$ cat src/rtl/bit_count_batcher.sv
// Batch feeder for the bit-counting datapath: buffers host bytes, drives them one
// by one over the start/done handshake, and keeps per-entry popcounts plus a total.
module bit_count_batcher #(
  parameter int DEPTH = 8,
  parameter int AW    = $clog2(DEPTH),
  parameter int TW    = $clog2(DEPTH*8+1)
) (
  input  logic          clk,
  input  logic          reset,
  input  logic          wr_en,
  input  logic [7:0]    wr_data,
  input  logic          go,
  input  logic [AW-1:0] rd_addr,
  output logic [3:0]    rd_result,
  output logic [AW:0]   count,
  output logic          overflow,
  output logic          busy,
  output logic          batch_done,
  output logic [TW-1:0] total,
  output logic [7:0]    bc_in,
  output logic          bc_start,
  input  logic [3:0]    bc_result,
  input  logic          bc_done
);

  typedef enum logic [2:0] {
    IDLE    = 3'd0,
    SETUP   = 3'd1,
    RUN     = 3'd2,
    RELEASE = 3'd3,
    FINISH  = 3'd4
  } state_t;

  localparam logic [AW:0] FULL_CNT = (AW+1)'(DEPTH);
  localparam logic [AW:0] ONE_CNT  = {{AW{1'b0}}, 1'b1};

  state_t        state_q, state_d;
  logic [AW-1:0] idx_q, idx_d;
  logic [AW:0]   count_q, count_d;
  logic          overflow_q, overflow_d;
  logic          batch_done_q, batch_done_d;
  logic [TW-1:0] total_q, total_d;
  logic [7:0]    bc_in_q, bc_in_d;
  logic          bc_start_q, bc_start_d;
  logic [7:0]    buf_q    [DEPTH];
  logic [7:0]    buf_d    [DEPTH];
  logic [3:0]    result_q [DEPTH];
  logic [3:0]    result_d [DEPTH];
  logic [AW-1:0] idx_nxt_s;
  logic          last_s;

  assign idx_nxt_s = idx_q + {{(AW-1){1'b0}}, 1'b1};
  assign last_s    = ({1'b0, idx_q} == (count_q - ONE_CNT));

  // Next-state and datapath updates for the batch sequencer.
  always_comb begin
    state_d      = state_q;
    idx_d        = idx_q;
    count_d      = count_q;
    overflow_d   = overflow_q;
    batch_done_d = 1'b0;
    total_d      = total_q;
    bc_in_d      = bc_in_q;
    bc_start_d   = 1'b0;
    buf_d        = buf_q;
    result_d     = result_q;
    case (state_q)
      IDLE: begin
        if (go) begin
          overflow_d = 1'b0;
          total_d    = {TW{1'b0}};
          if (count_q != {(AW+1){1'b0}}) begin
            idx_d   = {AW{1'b0}};
            bc_in_d = buf_q[0];
            for (int i = 0; i < DEPTH; i++) begin
              result_d[i] = 4'd0;
            end
            state_d = SETUP;
          end else begin
            batch_done_d = 1'b1;
            state_d      = FINISH;
          end
        end else if (wr_en) begin
          if (count_q == FULL_CNT) begin
            overflow_d = 1'b1;
          end else begin
            buf_d[count_q[AW-1:0]] = wr_data;
            count_d                = count_q + ONE_CNT;
          end
        end else begin
          state_d = IDLE;
        end
      end
      SETUP: begin
        // Operand has been stable for this whole cycle; start goes up next edge.
        bc_start_d = 1'b1;
        state_d    = RUN;
      end
      RUN: begin
        if (bc_done) begin
          result_d[idx_q] = bc_result;
          total_d         = total_q + {{(TW-4){1'b0}}, bc_result};
          bc_start_d      = 1'b0;
          state_d         = RELEASE;
        end else begin
          bc_start_d = 1'b1;
        end
      end
      RELEASE: begin
        if (!bc_done) begin
          if (last_s) begin
            batch_done_d = 1'b1;
            state_d      = FINISH;
          end else begin
            idx_d   = idx_nxt_s;
            bc_in_d = buf_q[idx_nxt_s];
            state_d = SETUP;
          end
        end else begin
          state_d = RELEASE;
        end
      end
      FINISH: begin
        count_d = {(AW+1){1'b0}};
        state_d = IDLE;
      end
      default: begin
        state_d = IDLE;
      end
    endcase
  end

  // State and output registers with synchronous clear.
  always_ff @(posedge clk) begin
    if (reset) begin
      state_q      <= IDLE;
      idx_q        <= {AW{1'b0}};
      count_q      <= {(AW+1){1'b0}};
      overflow_q   <= 1'b0;
      batch_done_q <= 1'b0;
      total_q      <= {TW{1'b0}};
      bc_in_q      <= 8'h00;
      bc_start_q   <= 1'b0;
      for (int i = 0; i < DEPTH; i++) begin
        buf_q[i]    <= 8'h00;
        result_q[i] <= 4'd0;
      end
    end else begin
      state_q      <= state_d;
      idx_q        <= idx_d;
      count_q      <= count_d;
      overflow_q   <= overflow_d;
      batch_done_q <= batch_done_d;
      total_q      <= total_d;
      bc_in_q      <= bc_in_d;
      bc_start_q   <= bc_start_d;
      for (int i = 0; i < DEPTH; i++) begin
        buf_q[i]    <= buf_d[i];
        result_q[i] <= result_d[i];
      end
    end
  end

  assign rd_result  = result_q[rd_addr];
  assign count      = count_q;
  assign overflow   = overflow_q;
  assign busy       = (state_q != IDLE);
  assign batch_done = batch_done_q;
  assign total      = total_q;
  assign bc_in      = bc_in_q;
  assign bc_start   = bc_start_q;

endmodule
$ cat config.mk
export PLATFORM = ihp-sg13g2
export DESIGN_NAME = bit_count_batcher
export DESIGN_NICKNAME = d
export VERILOG_FILES = /design/src/rtl/bit_count_batcher.sv
export SDC_FILE = /design/constraint.sdc
export NUM_CORES = 1
export LEC_CHECK = 0
export ABC_AREA = 0
export BUFFER_PORTS_ARGS = -buffer_cell sg13g2_buf_2
export CORE_ASPECT_RATIO = 0.9
export CORE_MARGIN = 18
export CORE_UTILIZATION = 45
export CTS_CLUSTER_DIAMETER = 50
export DETAILED_ROUTE_END_ITERATION = 8
export PLACE_DENSITY = 0.69
export SYNTH_ARGS = -nofsm -noshare
export SYNTH_HDL_FRONTEND = slang
export SYNTH_SLANG_ARGS = --single-unit
$ cat constraint.sdc
create_clock -name clk -period 2.6 [get_ports clk]
set_input_delay 0.52 -clock clk [delete_from_list [all_inputs] [get_ports clk]]
set_output_delay 0.52 -clock clk [all_outputs]
set_load 0.01 [all_outputs]
After elaboration in Yosys (flattened, before gate mapping)
Index checks and enable logic that the tools add are counted.
{ "classes": {"n_addsub": 4, "n_lt_le_gt_ge": 6, "eq_ne": 15, "muxes": 50, "bitwise_logic": 6, "reduce_logical": 17} }
{ "ops": {"columns": ["op", "count"], "rows": [
  ["$mux 32", 3],
  ["$bwmux 64", 1],
  ["$pmux 32 s2", 1],
  ["$mux 8", 7],
  ["$bwmux 32", 1],
  ["$mux 3", 10],
  ["$bmux 8 s3", 1],
  ["$demux 8 s3", 1],
  ["$mux 4", 6],
  ["$ge 4x4->1 const B", 4],
  ["$ne 2x2->1 const B", 8],
  ["$not 3->4", 4],
  ["$pmux 8 s2", 1],
  ["$mux 7", 2],
  ["$pmux 7 s2", 1],
  ["$bmux 4 s3", 1],
  ["$demux 4 s3", 1],
  ["$pmux 3 s4", 1],
  ["$reduce_and 4->1", 3],
  ["$reduce_bool 2->1", 5],
  ["$lt 4x1->1 const B", 2],
  ["$mux 1", 8],
  ["$pmux 4 s2", 1],
  ["$add 7x4->7", 1],
  ["other kinds (19)", 24]
]} }
{ "totals": {"register_bits": 124, "inputBits": 20, "out_inout_bits": 27} }

Logic depth before layout (Yosys ltp)
Gate-level depths: netlist (run 1).
{ "depth": {"ltp_word": 8, "mapped_depth": 9, "ltp_nobuf": 6} }

Least setup slack after synthesis (run 1)
Ideal clock, no wire load.
{ "synth_timing": {"path_kind": "in2out", "start": "input port rd_addr[0]", "end": "output port rd_result[3]", "arrival_ns": 1.167, "setup_slack_ns": 0.913, "path_stages": 3, "path_buffers": 1, "cell_sequence": "buf_1 -> mux4_1 -> mux2_1"} }
{ "synth_between": {"elab_chain_cells": 4} }
{ "synth_lines": {"columns": ["element", "line_no", "rtl"], "rows": [
  ["start, declared", "13", "input logic [AW-1:0] rd_addr,"],
  ["$not 3->4 (not written as such)", "164", "assign rd_result = result_q[rd_addr];"],
  ["$bmux 4 s3", "164", null],
  ["$mux 4 (not written as such) (2 in series)", "164", null],
  ["end, declared", "14", "output logic [3:0] rd_result,"]
]} }
No other way between the ends. The select of a mux whose other input is x is not followed.

Final worst setup path (run 1)
{ "layout_timing": {"start": "register count_q[0] (netlist: count[0])", "end": "register bc_in_q[7] (netlist: bc_in[7])"} }
{ "layout_between": {"elab_chain_cells": 4, "elab_cells_between_ends": 6, "cone_classes": "1 x add/sub; 3 x eq/ne; 2 x reduce/logical"} }
{ "layout_lines": {"columns": ["element", "line_no", "rtl"], "rows": [
  ["start, declared", "39", "logic [AW:0] count_q, count_d;"],
  ["start signal, assigned", "138", "count_q <= {(AW+1){1'b0}};"],
  ["start signal, assigned", "151", "count_q <= count_d;"],
  ["$sub 4x1->4", "53", "assign last_s = ({1'b0, idx_q} == (count_q - ONE_CNT));"],
  ["$eq 3x4->1", "53", null],
  ["$ne 2x2->1 (no line)", null, null],
  ["$reduce_and 5->1 (no line) *", null, null],
  ["end signal, assigned", "155", "bc_in_q <= bc_in_d;"],
  ["end, declared", "43", "logic [7:0] bc_in_q, bc_in_d;"]
]} }
Mark *: on every way between the ends. The rest lies on a longest branch, timed or not.
A chain may end at the register's enable or synchronous reset.

==> impl_metrics.tcl, run 1 <==
set metrics [dict create \
    clock_skew_ns 0.006345 \
    ys_types 33 \
    clk_pin_slew_ns 0.02 \
    n_antenna_cell 0 \
    cp-end-kind "flop" \
    status "complete, but fails checks" \
    critPathLaunch "count[0]" \
    hold_ws_ns 0.2937 \
    core_area_um2 25980 \
    post-route-util 0.5622 \
    r2r_slack_ns 0.74 \
    die_area_um2 39820 \
    slew_headroom 0.8037 \
    cts_tree "built" \
    tightest_slew_ns 0.4923 \
    floorplan.rows 40 \
    hold_viol_final 0 \
    post-route-cell-area_um2 14610 \
    leakage_nw 785.7 \
    grt_max_degree 17 \
    avgViaCountPerCell 5.859 \
    final_cell_count_no_fill 938 \
    cts_max_level 5 \
    antenna_found_initial 0 \
    topRoutingLayerUsed "Metal5" \
    max_cap_viol_count 0 \
    power_mw 5.360 \
    drc 0 \
    synth_area_um2 12030 \
    power_density_nw_per_um2 366.9 \
    tns_ns 0 \
    fmax_mhz 538.0 \
    syn_inst 736 \
    syn_area_per_cell_um2 16.34 \
    die_w_um 208.3 \
    start_util 0.4630 \
    die_h_um 191.1 \
    syn_to_final_growth_pct 21.43 \
    finalSetupViolations 0 \
    grt_overflow 0 \
    min_path_type "reg -> reg" \
    final_nets 956 \
    synth-xor-area-share 0.009654 \
    crit_type "reg -> reg" \
    metal2_length_um 12340 \
    wl_per_cell_um 25.82 \
    hp-start "buf_q[23]" \
    totalWireLength_um 24220 \
    hold_buffers 0 \
    grt_pass1_wl_um 37960 \
    clockRootBuffer "buf_8" \
    failed_checks "fanout limit" \
    cts_buffers 49 \
    drive_gt1_frac 0.1279 \
    synth_comb_area_leader "simple AND/OR/NAND/NOR gates" \
    synth_simple_gate_area_share 0.2133 \
    gp_congestion 0.4605 \
    grt_pass1_vias 5656 \
    post-cts-setup-buffer-count 0 \
    muxShareOfSynthArea 0.06984 \
    worstPathMaxFanout 8 \
    ir_drop_mv 12.33 \
    grtUsageTotal 0.08377 \
    yosysSeqAreaShare 0.5050 \
    io_buffers 46 \
    yosysWarnings 1 \
    insertion_delay_ns 0.37 \
    ioPinCount 47 \
    wl_metal3_um 11500 \
    vias 5496 \
    slew_violations 0 \
    period_share 0.7149 \
    required_ns 2.84 \
    n_tap_cell 0 \
    drtPass1Iterations 4 \
    dpl_cell_area_um2 13080 \
    setup_ws_ns 0.7413 \
    wl_metal4_um 364 \
    antenna_left 0 \
    rr_startpoint "count[0]" \
    synth_compound_area_frac 0.1467 \
    placedCellCount 885 \
    cts.repair.resized 0 \
    min_period_ns 1.859 \
    cp.arrival_ns 2.10 \
    rsz0062_at_grt "no" \
    synth_seq_cells 124 \
    first_iter_violations 238 \
    clockBufferDepth 3 \
    cp-start-kind "flop" \
    drv_fanout 1 \
    dpl_worst_slack_ns 0.7655 \
    cts.sinks 124 \
    dp.final_hpwl_um 17740 \
]
==> per-layer routing <==
metal   global-route usage  vias to the layer above
Metal1                   -                     2906
Metal2              0.1955                     2506
Metal3              0.1442                       82
Metal4                   0                        2
Metal5                   0                        -
==> worst max-delay path, cell delays in order, from the launching register on <==
cell and delay, ns:
dfrbpq_1 0.20, buf_1 0.15, buf_1 0.19, nor4_1 0.18, a21oi_1 0.08, a221oi_1 0.42
buf_1 0.27, or2_1 0.16, o21ai_1 0.08
==> power by group <==
group	internal [mW]	total, mW	switching, mW
sequential	2.61	2.62	0.00951
combinational	0.0614	0.191	0.129
clock	1.82	2.55	0.726
==> layout make-up <==
cell class,count,area [um^2]
Fill cell,1424,11370
Sequential cell,124,6075
Multi-Input combinational cell,531,5287
Clock buffer,49,1504
Tie cell,124,899.9
Timing Repair Buffer,87,716.7
Inverter,19,103.4
Clock inverter,4,21.77
==> worst paths after layout <==
check              endpoint  cells past startpoint
setup / recovery   bc_in[7]                      8
hold reg to reg   buf_q[23]                      2
setup reg to reg   bc_in[7]                      8
hold / removal    buf_q[23]                      2
==> Yosys cell counts (all sizes together) <==
| cell | count | area (um^2) |
|---|---|---|
| a221oi | 6 | 87.09 |
| inv | 19 | 103.4 |
| nand2 | 149 | 1100 |
| nand4 | 2 | 21.77 |
| a22oi | 32 | 347.2 |
| buf | 61 | 557.0 |
| nand3b | 1 | 12.70 |
| nor4 | 4 | 65.32 |
| mux2 | 19 | 344.7 |
| a21oi | 94 | 901.8 |
| nor2b | 13 | 117.9 |
| or2 | 4 | 36.29 |
| dfrbpq | 124 | 6075 |
| nand2b | 11 | 99.79 |
| xor2 | 2 | 29.03 |
| mux4 | 13 | 495.3 |
| nor3 | 24 | 254.0 |
| tiehi | 1 | 7.258 |
| or3 | 2 | 25.40 |
| o21ai | 36 | 326.6 |
| nor2 | 72 | 533.4 |
| xnor2 | 6 | 87.09 |
| nand3 | 16 | 145.2 |
| and2 | 17 | 154.2 |
| a21o | 8 | 101.6 |
==> cells in the final DEF, fill, tap and decap left out, types with 6 or more instances in the layout <==
| cell type | instances |
|---|---|
| nand3_1 | 16 |
| dfrbpq_1 | 124 |
| buf_8 | 33 |
| tiehi | 124 |
| nand2b_1 | 11 |
| a21o_1 | 8 |
| o21ai_1 | 36 |
| a21oi_1 | 85 |
| a22oi_1 | 32 |
| mux2_1 | 19 |
| nor2b_1 | 13 |
| and2_1 | 17 |
| inv_1 | 23 |
| buf_1 | 40 |
| xnor2_1 | 6 |
| a21oi_2 | 9 |
| a221oi_1 | 6 |
| buf_2 | 47 |
| buf_16 | 16 |
| nor3_1 | 19 |
| nand2_1 | 144 |
| nor2_1 | 69 |
| mux4_1 | 13 |
==> state kept, by name, indices dropped and copies added, names as in the netlist <==
register and flops:
buf_q 64, result_q 32, bc_in 8, total 7, count 4, idx_q 3, state_q 3, batch_done 1
bc_start 1, overflow 1
==> logic make-up after synthesis <==
| kind of cell | count (synthesis) |
|---|---|
| AO/OA/AOI/OAI | 176 |
| XOR/XNOR | 8 |
| buffers and inverters | 80 |
| flip-flops | 124 |
| multiplexers | 32 |
| other | 1 |
| AND/OR/NAND/NOR | 315 |
No activity file was read; power rests on OpenSTA's default activity.
==> run 2, diff against run 1 <==
PLACE_DENSITY = 0.71   (was 0.69)
clock period = 1.63 ns   (was 2.6 ns; I/O delays follow)
==> impl_metrics.tcl, run 2 (synthesized netlist as in run 1, its figures left out) <==
set metrics [dict create \
    status "complete, but fails checks" \
    failed_checks "fanout limit" \
    clock_skew_ns 0.005068 \
    drc 0 \
    antenna_found_initial 0 \
    cts_buffers 49 \
    worstPathMaxFanout 7 \
    cts_tree "built" \
    rr_startpoint "state_q[1]" \
    post-route-cell-area_um2 14750 \
    final_cell_mix "nand2_1, dfrbpq_1, tiehi, a21oi_1, nor2_1" \
    grt_pass1_wl_um 38040 \
    cp-end-kind "flop" \
    grt_max_degree 17 \
    grt_pass1_vias 5719 \
    power_density_nw_per_um2 580.7 \
    tns_ns 0 \
    endpoint "bc_in[6]" \
    multi_input_area_um2 5287 \
    wl_per_cell_um 25.35 \
    dpl_cell_area_um2 13230 \
    ioPinCount 47 \
    syn_to_final_growth_pct 22.64 \
    die_area_um2 39820 \
    r2r_end "bc_in[6]" \
    regMostFlops "buf_q" \
    hold_ws_ns 0.1562 \
    die_h_um 191.1 \
    slew_headroom 0.8557 \
    start_util 0.4630 \
    crit_type "reg -> reg" \
    period_share 0.8992 \
    dpl_worst_slack_ns 0.1207 \
    grtUsageTotal 0.08289 \
    first_iter_violations 302 \
    setup_ws_ns 0.1642 \
    critical_path.max_stage_delay_ns 0.23 \
    final_cell_count_no_fill 955 \
    r2r_cells 8 \
    cts.repair.resized 0 \
    avgViaCountPerCell 5.704 \
    final_common_cell "nand2_1" \
    drtPass1Iterations 4 \
    rsz0062_at_grt "no" \
    io_buffers 46 \
    clk_pin_slew_ns 0.02 \
    required_ns 1.87 \
    vias 5447 \
    final_nets 973 \
    max_cap_viol_count 0 \
    n_antenna_cell 0 \
    clockBufferDepth 3 \
    hold_buffers 0 \
    cp.arrival_ns 1.71 \
    clockRootBuffer "buf_8" \
    min_period_ns 1.466 \
    post-cts-setup-buffer-count 0 \
    n_tap_cell 0 \
    core_area_um2 25980 \
    drv_fanout 1 \
    slowest_stage "a221oi_1" \
    dp.final_hpwl_um 18130 \
    largest_reg_flops 64 \
    fmax_mhz 682.2 \
    hold_viol_final 0 \
    r2r_slack_ns 0.16 \
    fill_cells 1412 \
    tightest_slew_ns 0.3619 \
    drive_gt1_frac 0.1298 \
    cp_cell_sequence "buf_1, nand3b_1, buf_1, nand2b_1, a21oi_1, a221oi_1, buf_1, mux2_1" \
    cp_common_cell "buf_1" \
    ir_drop_mv 13.95 \
    antenna_left 0 \
    floorplan.rows 40 \
    critPathLaunch "state_q[1]" \
    min_path_type "in -> reg" \
    cts_max_level 5 \
    totalWireLength_um 24210 \
    die_w_um 208.3 \
    grt_overflow 0 \
    gp_congestion 0.4641 \
    insertion_delay_ns 0.36 \
    finalSetupViolations 0 \
    cp-start-kind "flop" \
    leakage_nw 782.1 \
    slew_violations 0 \
    placedCellCount 902 \
    cts.sinks 124 \
    regArea_um2 6075 \
]
run 2: layout make-up:
cell class / instances / share of cell area
Multi-Input combinational cell: 531 / 0.3584
Timing Repair Buffer: 104 / 0.05842
Clock inverter: 4 / 0.001476
Inverter: 19 / 0.007010
Tie cell: 124 / 0.06100
Sequential cell: 124 / 0.4118
Clock buffer: 49 / 0.1020
run 2: critical path, delay by kind of cell, from the launching register on:
kind | cells | cell delay (ns)
buffers and inverters | 3 | 0.49
AO/OA/AOI/OAI | 2 | 0.27
flip-flops | 1 | 0.21
multiplexers | 1 | 0.20
AND/OR/NAND/NOR | 2 | 0.17
run 2: worst min path at each step:
stage	start	slack, ns	endpoint	cells past startpoint
2_1_floorplan	buf_q[2]	0.28	buf_q[2]	2
3_3_place_gp	overflow	0.28	overflow	2
3_5_place_dp	bc_in[7]	0.28	bc_in[7]	2
4_1_cts	wr_en	0.13	overflow	3
5_1_grt	wr_en	0.13	overflow	3
6_report	wr_en	0.16	overflow	3
run 2: power breakdown:
group	switching (mW)	internal, mW	total [mW]
clock	1.17	2.91	4.08
sequential	0.0166	4.16	4.18
combinational	0.210	0.103	0.313
run 2: per-layer routing:
| layer | part of all wire | vias up | routed length [um] | global-route usage |
|---|---|---|---|---|
| Metal1 | - | 2925 | - | - |
| Metal2 | 0.53 | 2455 | 12840 | 0.1993 |
| Metal5 | 0 | - | 0 | 0 |
| Metal3 | 0.45 | 67 | 10960 | 0.1380 |
| Metal4 | 0.017 | 0 | 412 | 0 |
run 2: per-stage QoR:
stage,total power [mW],util
after global placement,4.511,0.5091
after CTS,8.589,0.5678
final,8.567,0.5678
after global routing,8.785,0.5678
after detailed placement,4.514,0.5091
after floorplan,4.432,-
==> run 3, diff against run 2 <==
--- a/config.mk
+++ b/config.mk
@@ -13,5 +13,7 @@
 export CTS_CLUSTER_DIAMETER = 50
 export DETAILED_ROUTE_END_ITERATION = 8
+export MAX_ROUTING_LAYER = Metal4
 export PLACE_DENSITY = 0.71
+export REMOVE_ABC_BUFFERS = 1
 export SYNTH_ARGS = -nofsm -noshare
 export SYNTH_HDL_FRONTEND = slang
==> constraint.sdc (replaced) <==
create_clock -name clk -period 1.63 [get_ports clk]
set_input_delay 0.4075 -clock clk [delete_from_list [all_inputs] [get_ports clk]]
set_output_delay 0.4075 -clock clk [all_outputs]
set_load 0.01 [all_outputs]
==> impl_metrics.tcl, run 3 (synthesized netlist as in run 1, its figures left out) <==
set metrics [dict create \
    status "complete, but fails checks" \
    failed_checks "fanout limit" \
    totalWireLength_um 24050 \
    die_h_um 191.1 \
    slew_headroom 0.8509 \
    final_cell_mix "nand2_1, dfrbpq_1, tiehi, a21oi_1, nor2_1" \
    antenna_left 0 \
    worstPathMaxFanout 8 \
    drv_fanout 1 \
    post-cts-setup-buffer-count 0 \
    drc 0 \
    cp-start-kind "input port" \
    dp.final_hpwl_um 17680 \
    cp_cell_sequence "buf_2, mux4_1, mux2_1, buf_2" \
    cp_num_buf_inv 2 \
    grt_max_degree 17 \
    ioPinCount 47 \
    cts_max_level 5 \
    n_tap_cell 0 \
    first_iter_violations 263 \
    min_period_ns 1.475 \
    antenna_found_initial 0 \
    fmax_mhz 677.8 \
    crit_type "in -> out" \
    wl_per_cell_um 25.11 \
    hold_ws_ns 0.2148 \
    drtPass1Iterations 4 \
    grt_pass1_wl_um 37430 \
    drive_gt1_frac 0.1284 \
    leakage_nw 775.9 \
    cts.repair.resized 0 \
    grt_overflow 0 \
    final_common_cell "nand2_1" \
    start_util 0.4630 \
    clockRootBuffer "buf_8" \
    hold_buffers 0 \
    required_ns 1.22 \
    period_share 0.9052 \
    post-route-util 0.5686 \
    vias 5611 \
    io_buffers 46 \
    tightest_slew_ns 0.3740 \
    cp-end-kind "output port" \
    finalSetupViolations 0 \
    insertion_delay_ns 0.37 \
    cts.sinks 124 \
    fill_cells 1443 \
    power_density_nw_per_um2 579.8 \
    rsz0062_at_grt "no" \
    grt_pass1_vias 5676 \
    critical_path.max_stage_delay_ns 0.28 \
    cts_buffers 49 \
    slowest_stage "mux4_1" \
    cp.arrival_ns 1.07 \
    max_cap_viol_count 0 \
    hold_viol_final 0 \
    clock_skew_ns 0.008718 \
    final_nets 976 \
    crit_family "multiplexers" \
    min_path_type "in -> reg" \
    largest_reg_flops 64 \
    die_area_um2 39820 \
    cts_tree "built" \
    floorplan.rows 40 \
    cp_common_cell "buf_2" \
    clockBufferDepth 3 \
    grtUsageTotal 0.1137 \
    n_antenna_cell 0 \
    die_w_um 208.3 \
    ir_drop_mv 12.99 \
    gp_congestion 0.5670 \
    regMostFlops "buf_q" \
    slew_violations 0 \
    clk_pin_slew_ns 0.03 \
    core_area_um2 25980 \
    syn_to_final_growth_pct 22.81 \
    avgViaCountPerCell 5.857 \
]
## run 3: changes by cell type in the layout (fill, tap and decap cells not counted), sizes merged
cell  delta
buf      +3
## run 3: metrics by stage
stage                     instance area [um^2]  TNS (ns)  worst slack (ns)  power (mW)  cells
after CTS                                14770         0            0.1484       8.594    958
final                                    14770         0            0.1546       8.566    958
after global routing                     14770         0           0.03200       8.796    958
after floorplan                          12370    -2.443           -0.2471       4.369    798
after global placement                   13250         0            0.1015       4.509    905
after detailed placement                 13250         0           0.05058       4.512    905
## run 3: where the power goes
group | switching (mW) | total [mW] | internal, mW
registers | 0.0162 | 4.18 | 4.16
logic | 0.207 | 0.311 | 0.104
clock network | 1.17 | 4.08 | 2.91
## run 3: final cells by class
class | count | area, um^2 | area share
clock inverter | 4 | 21.77 | 0.001474
multi-input combinational | 531 | 5287 | 0.3579
clock buffer | 49 | 1504 | 0.1018
tie | 124 | 899.9 | 0.06092
inverter | 19 | 103.4 | 0.007001
sequential | 124 | 6075 | 0.4112
timing repair buffer | 107 | 881.8 | 0.05969
## run 3: per-layer routing
metal   track usage  wire length, um
Metal2       0.2018            12380
Metal3       0.1328            10810
Metal4     0.001544              859
Metal5            -                0
## run 3: worst paths after layout
check                   from  slack (ns)            to  depth (start not counted)
setup / recovery  rd_addr[0]        0.15  rd_result[3]                          4
hold / removal         reset        0.21     buf_q[60]                          2
setup reg to reg  state_q[2]        0.18     buf_q[52]                          6
hold reg to reg    buf_q[40]        0.29     buf_q[40]                          2
